## src/rtl/alu_issue_ctrl.sv

```systemverilog
// alu_issue_ctrl: front-end controller for the combinational datapath ALU.
// Decodes one instruction slice into ALU operands/select, captures the ALU
// result and zero flag, resolves BEQ/BNE, and hands the result downstream
// over a valid/ready handshake.
module alu_issue_ctrl #(
  parameter int Bits = 64
) (
  input  logic            clk,
  input  logic            rst,
  input  logic            in_valid,
  output logic            in_ready,
  input  logic [6:0]      opcode,
  input  logic [2:0]      funct3,
  input  logic [6:0]      funct7,
  input  logic [Bits-1:0] rs1_val,
  input  logic [Bits-1:0] rs2_val,
  input  logic [Bits-1:0] imm,
  output logic [Bits-1:0] alu_a,
  output logic [Bits-1:0] alu_b,
  output logic [1:0]      alu_sel,
  input  logic [Bits-1:0] alu_result,
  input  logic            alu_zero,
  output logic            out_valid,
  input  logic            out_ready,
  output logic [Bits-1:0] out_result,
  output logic            out_zero,
  output logic            branch_taken,
  output logic            illegal
);

  typedef enum logic [1:0] {IDLE, EXEC, DONE} state_t;
  // What the EXEC stage must do with the ALU outputs.
  typedef enum logic [1:0] {K_ALU, K_BEQ, K_BNE, K_ILL} kind_t;

  localparam logic [1:0] SEL_ADD = 2'b00;
  localparam logic [1:0] SEL_SUB = 2'b01;
  localparam logic [1:0] SEL_AND = 2'b10;
  localparam logic [1:0] SEL_OR  = 2'b11;

  localparam logic [6:0] OP_R      = 7'b0110011;
  localparam logic [6:0] OP_I      = 7'b0010011;
  localparam logic [6:0] OP_LOAD   = 7'b0000011;
  localparam logic [6:0] OP_STORE  = 7'b0100011;
  localparam logic [6:0] OP_BRANCH = 7'b1100011;

  state_t          state;
  kind_t           kind;
  kind_t           dec_kind;
  logic [1:0]      dec_sel;
  logic [Bits-1:0] dec_b;
  logic            accept;

  // Ready is a pure function of state and downstream ready, never of in_valid.
  assign in_ready = (state == IDLE) | ((state == DONE) & out_ready);
  assign accept   = in_valid & in_ready;

  // Instruction decode into ALU select, operand B source and result handling.
  always_comb begin
    // NOTE: every output gets a default first so no path leaves it unassigned,
    // which would otherwise infer a latch.
    dec_sel  = SEL_ADD;
    dec_b    = rs2_val;
    dec_kind = K_ILL;
    unique case (opcode)
      OP_R: begin
        if (funct7 == 7'b0000000) begin
          case (funct3)
            3'b000:  begin dec_sel = SEL_ADD; dec_kind = K_ALU; end
            3'b111:  begin dec_sel = SEL_AND; dec_kind = K_ALU; end
            3'b110:  begin dec_sel = SEL_OR;  dec_kind = K_ALU; end
            default: ;
          endcase
        end else if (funct7 == 7'b0100000 && funct3 == 3'b000) begin
          dec_sel  = SEL_SUB;
          dec_kind = K_ALU;
        end
      end
      OP_I: begin
        case (funct3)
          3'b000:  begin dec_sel = SEL_ADD; dec_b = imm; dec_kind = K_ALU; end
          3'b111:  begin dec_sel = SEL_AND; dec_b = imm; dec_kind = K_ALU; end
          3'b110:  begin dec_sel = SEL_OR;  dec_b = imm; dec_kind = K_ALU; end
          default: ;
        endcase
      end
      OP_LOAD, OP_STORE: begin
        if (funct3 == 3'b011) begin
          dec_sel  = SEL_ADD;
          dec_b    = imm;
          dec_kind = K_ALU;
        end
      end
      OP_BRANCH: begin
        case (funct3)
          3'b000:  begin dec_sel = SEL_SUB; dec_kind = K_BEQ; end
          3'b001:  begin dec_sel = SEL_SUB; dec_kind = K_BNE; end
          default: ;
        endcase
      end
      default: ;
    endcase
  end

  // Issue FSM: latch operands on accept, capture ALU outputs in EXEC, hold in DONE.
  always_ff @(posedge clk or posedge rst) begin
    if (rst) begin
      state        <= IDLE;
      kind         <= K_ALU;
      alu_a        <= '0;
      alu_b        <= '0;
      alu_sel      <= SEL_ADD;
      out_valid    <= 1'b0;
      out_result   <= '0;
      out_zero     <= 1'b0;
      branch_taken <= 1'b0;
      illegal      <= 1'b0;
    end else begin
      // NOTE: non-blocking assignments so every register samples pre-edge
      // values regardless of statement order.
      if (accept) begin
        alu_a   <= rs1_val;
        alu_b   <= dec_b;
        alu_sel <= dec_sel;
        kind    <= dec_kind;
      end
      case (state)
        IDLE: begin
          if (accept) state <= EXEC;
        end
        EXEC: begin
          out_result   <= (kind == K_ILL) ? '0 : alu_result;
          out_zero     <= (kind != K_ILL) & alu_zero;
          branch_taken <= ((kind == K_BEQ) & alu_zero) |
                          ((kind == K_BNE) & ~alu_zero);
          illegal      <= (kind == K_ILL);
          out_valid    <= 1'b1;
          state        <= DONE;
        end
        DONE: begin
          if (out_ready) begin
            out_valid <= 1'b0;
            state     <= in_valid ? EXEC : IDLE;
          end
        end
        default: state <= IDLE;
      endcase
    end
  end

endmodule

```

## config.mk

```make
export PLATFORM = asap7
export DESIGN_NAME = alu_issue_ctrl
export DESIGN_NICKNAME = d
export VERILOG_FILES = /design/src/rtl/alu_issue_ctrl.sv
export SDC_FILE = /design/constraint.sdc
export NUM_CORES = 1
export LEC_CHECK = 0
export ABC_CLOCK_PERIOD_IN_PS = 500
export BUFFER_PORTS_ARGS = -buffer_cell BUFx2_ASAP7_75t_R
export CELL_PAD_IN_SITES_DETAIL_PLACEMENT = 2
export CELL_PAD_IN_SITES_GLOBAL_PLACEMENT = 2
export CORE_MARGIN = 0.75
export CORE_UTILIZATION = 31
export CORNER = BC
export DETAILED_ROUTE_END_ITERATION = 16
export PLACE_DENSITY = 0.92
export SLEW_MARGIN = 20
export SYNTH_ARGS = -nofsm -noshare
export SYNTH_HDL_FRONTEND = slang
export SYNTH_SLANG_ARGS = --single-unit
export TNS_END_PERCENT = 10
```

## constraint.sdc

```tcl
# times in ps, capacitances in fF
create_clock -name clk -period 500 [get_ports clk]
set_input_delay 100 -clock clk [delete_from_list [all_inputs] [get_ports clk]]
set_output_delay 100 -clock clk [all_outputs]
set_load 2 [all_outputs]
```

# After elaboration in Yosys (flattened, before gate mapping)
# Index checks and enable logic that the tools add are counted.
# word_totals
romBits	0
out_inout_bits	199
register_bits	202
ram_bits	0
n_memories	0
inputBits	278
elab_cells	67
latchBits	0
# op_classes
n_bitwise	8
order_cmp	0
mux	21
n_shift	0
eq_ne	18
reduce_logical	10
addsub	0
n_div	0
mul	0
# op_table
operator	n
$mux W64	3
$pmux W64 S2	1
$eq A7 B6 Y1 const B	3
$mux W2	7
$pmux W2 S3	2
$pmux W2 S2	2
$pmux W2 S4	1
$eq A7 B2 Y1 const B	1
$eq A7 B5 Y1 const B	1
$eq A7 B7 Y1 const B	1
$logic_not A7 Y1	1
$eq A2 B2 Y1 const B	3
$eq A3 B3 Y1 const B	2
$ne A2 B2 Y1 const B	3
$and A1 B1 Y1	5
$eq A2 B1 Y1 const B	2
$mux W1	4
$reduce_and A2 Y1	2
$reduce_or A2 Y1	2
$eq A3 B1 Y1 const B	1
$eq A3 B2 Y1 const B	1
$logic_not A3 Y1	1
$reduce_or A3 Y1	1
$logic_not A2 Y1	1
5 further kinds	6

# Longest topological paths before layout
# depth
word_depth	6
depth_mapped	7
ltp_nobuf	6

# Worst setup path after synthesis
# No wires, ideal clock.
# synth_path
path_kind	input port to output port
start	input out_ready
end	output in_ready
required_time_ps	400.0
arrival_ps	174.9
stages	4
slack_ps	225.1
path_buffers	2
cell_sequence	NOR2x1 > NOR2x1 > BUFx2 > BUFx2
# synth_between
elab_chain_len	2
# synth_lines
element	line_no	source
start, declared	24	input logic out_ready,
$and A1 B1 Y1	54	assign in_ready = (state == IDLE) | ((state == DONE) & out_ready);
$or A1 B1 Y1	54	
end, declared	11	output logic in_ready,
# No other way between the ends.

# Final worst setup path
# layout_path
start	register state[0]
end	output in_ready
# layout_between
elab_chain_len	3
word_cells_on_any_way	4
classes_between	1 x eq/ne; 2 x bitwise; 1 x reduce/logical
# layout_lines
element	line_no	source
start, declared	46	state_t state;
start signal, assigned	142	state <= in_valid ? EXEC : IDLE;
$eq A2 B2 Y1	54	
$and A1 B1 Y1	54	
$or A1 B1 Y1 (*)	54	
# Mark *: on every way between the ends. The rest lies on a longest branch, timed or not.

==> summary.md <==
| Metric | Value |
|---|---|
| Cts repair resizes | `0` |
| Power Dens Cells | `10100 mW/mm^2` |
| CORE AREA | `456 um^2` |
| Comb power frac | `0.370` |
| Maximum clock rate | `3.27 GHz` |
| First-pass GRT wire length | `6850 um` |
| Layout area overhead | `34.7%` |
| Cell-internal power | `1.30 mW` |
| Setup TNS | `0 ps` |
| Leakage | `94.4 nW` |
| Worst Path Arrival | `206 ps` |
| Design Area, Final | `191 um^2` |
| Crit. End Element | `primary output` |
| Placed Cells | `1766` |
| GR Util M3 | `0.206` |
| Routed WL | `4550 um` |
| Max-Slew Margin vs Limit | `0.323` |
| Hold path cells | `1` |
| RSZ-0062 raised after global routing | `false` |
| R2R Setup Slk | `225 ps` |
| Maximum VDD drop | `4.49 mV` |
| Die Span X | `22.9 um` |
| Sw Ratio | `0.326` |
| GR M2 Demand/Resource | `0.205` |
| R2R cell count | `6` |
| Most frequent cells in the layout | `BUFx2 (476), INVx1 (207), DFFASRHQNx1 (202), TIEHIx1 (202), OR2x2 (128)` |
| WL/cell | `2.55 um` |
| Post-synth top area share | `0.540` |
| Tcrit/Tclk final | `0.612` |
| Detailed-placement wirelength estimate | `3500 um` |
| Worst-Skew Late Latency | `63 ps` |
| Yosys warns | `1` |
| Worst Tran Pin Value | `217 ps` |
| Vias in the first global route | `~12k` |
| Max_cap viols | `0` |
| GRT overflow | `0` |
| Cts hold-fix bufs | `0` |
| I/O pins | `477` |
| Max-slew violations | `0` |
| # setup viols final | `0` |
| CTS Buf Count | `13` |
| Initial Util | `0.311` |
| Net switching power | `0.630 mW` |
| Share of layout cells above drive strength 1 | `0.483` |
| Row count | `79` |
| CP required | `around 400 ps` |
| Setup Skew | `approximately 5.2 ps` |
| Fin. Hold Viols | `0` |
| Largest net degree at the start of global routing | `85` |
| Port Buffers | `between 400 and 500` |
| Clock slew at reported path FFs | `15 ps` |
| DIE AREA | `524 um^2` |
| M4 usage | `0.0571` |
| Cells after Synth | `a little under 1k` |
| Nets | `1901` |
| Post-route insts no fill | `~1.8k` |
| Clock Path Buffers | `3` |
| Final ANT Viol Nets | `0` |
| Clock Sinks | `a little over 200` |
| HP Class | `register to register` |
| First-pass DRT Iterations | `4` |
| H-Tree Depth | `1` |
| Crit Path Max Fanout | `9` |
| Startpoint types | `register` |
| Final Hold Slack | `39.5 ps` |
| Detailed-route via count | `11.8k` |
| Final min period | `a little over 300 ps` |
| Syn_area_per_cell | `~0.14 um^2` |
| Most common cell after layout, fill and taps aside | `BUFx2` |
| Post-synthesis sequential area ratio | `0.540` |
| Yosys reg bits | `202` |
| DRC errors left | `0` |
| Tot Pwr | `1.93 mW` |
| Clk root buf | `BUFx8` |
| GR peak layer | `M3` |
| Vias/cell | `6.61` |
| Placed cell area | `186 um^2` |
| Setup bufs post-CTS | `0` |
| GPL Wtd Cong | `0.569` |
| Synth area leader | `DFFASRHQNx1` |
| Crit Path Category | `register to primary output` |
| Clock power frac | `0.249` |
| Antenna Cells | `0` |
| Iteration-0 DRC Markers | `241` |
| Outcome | `completed` |
| Syn Std Cell Area | `142 um^2` |
| Synth area leaders | `DFFASRHQNx1 (54%), OR2x2 (7.9%), INVx1 (6.4%), AO22x1 (6.0%), OA211x2 (5.5%)` |
| Sequential power share | `0.381` |
| Total Routing Usage GR | `0.102` |
| DIE HEIGHT | `22.9 um` |
| CTS tree | `done` |
| Synth cell types | `29` |
[state kept, by name, indices dropped and copies added, names as in the netlist]
name / cells
out_result: 64
out_valid: 1
out_zero: 1
kind: 2
alu_b: 64
branch_taken: 1
alu_sel: 2
alu_a: 64
illegal: 1
state: 2
[metrics by stage]
| stage | setup slack [ps] | util |
|---|---|---|
| after global placement | 179 | 0.408 |
| after detailed placement | 176 | 0.408 |
| after CTS | 192 | 0.419 |
| final | 194 | 0.419 |
| after global routing | 184 | 0.419 |
| after floorplan | 17.8 | - |
[cell type report]
cell class	instances	area [um^2]
Fill cell	2886	265
Sequential cell	202	76.6
Multi-Input combinational cell	503	50.6
Timing Repair Buffer	492	36.5
Inverter	209	9.19
Tie cell	202	8.84
Tap cell	158	4.61
Clock buffer	16	4.32
Clock inverter	6	0.583
[worst max-delay path, cell delays in order (launching register included)]
cell	delay [ps]
DFFASRHQNx1	50
INVx1	21
NOR2x1	36
BUFx2	30
[worst paths after layout]
check / from / endpoint
setup / recovery: state[0] / in_ready
hold / removal: alu_sel[1] / alu_sel[1]
setup reg to reg: state[0] / alu_b[30]
hold reg to reg: alu_sel[1] / alu_sel[1]
max in group asynchronous: rst / alu_b[22]
min in group asynchronous: rst / out_result[10]
[logic make-up (layout without fill, tap and decap cells)]
group | count (synthesis) | after routing | synth area share
other | 1 | 202 | 0.000308
AO/OA/AOI/OAI | 276 | 276 | 0.214
buffers and inverters | 278 | 723 | 0.104
AND/OR/NAND/NOR | 227 | 227 | 0.143
flip-flops | 202 | 202 | 0.540
[power by group through the flow]
| stage | registers, mW | clock network [mW] | logic [mW] |
|---|---|---|---|
| floorplan | 0.749 | 0 | 0.468 |
| global placement | 0.743 | 0 | 0.706 |
| detailed placement | 0.747 | 0 | 0.717 |
| CTS | 0.736 | 0.487 | 0.720 |
| global route | 0.740 | 0.504 | 0.753 |
| finish | 0.735 | 0.481 | 0.715 |
[cell usage after synthesis]
| cell type | instances |
|---|---|
| INVx1 | 209 |
| DFFASRHQNx1 | 202 |
| OR2x2 | 128 |
| OR3x1 | 72 |
| OA21x2 | 68 |
| AO21x1 | 67 |
| OA211x2 | 67 |
| AO22x1 | 65 |
| BUFx2 | 60 |
| BUFx6f | 7 |
| NAND2x1 | 7 |
| AND5x1 | 4 |
| AND2x2 | 3 |
| AOI21x1 | 3 |
| NOR2x1 | 3 |
| OR4x1 | 3 |
| BUFx3 | 2 |
| OA22x2 | 2 |
| OR5x1 | 2 |
| AND2x4 | 1 |
| AND3x1 | 1 |
| AND4x1 | 1 |
| AO32x1 | 1 |
| AOI22x1 | 1 |
| NAND2x2 | 1 |
| NOR2x2 | 1 |
| OAI21x1 | 1 |
| OAI22x1 | 1 |
| TIEHIx1 | 1 |
[routing by layer]
layer	routed length, um	part of all wire
M7	0	0
M6	0	0
M5	263	0.058
M4	604	0.13
M3	2140	0.47
M2	1550	0.34
No activity file was read; power rests on OpenSTA's default activity.
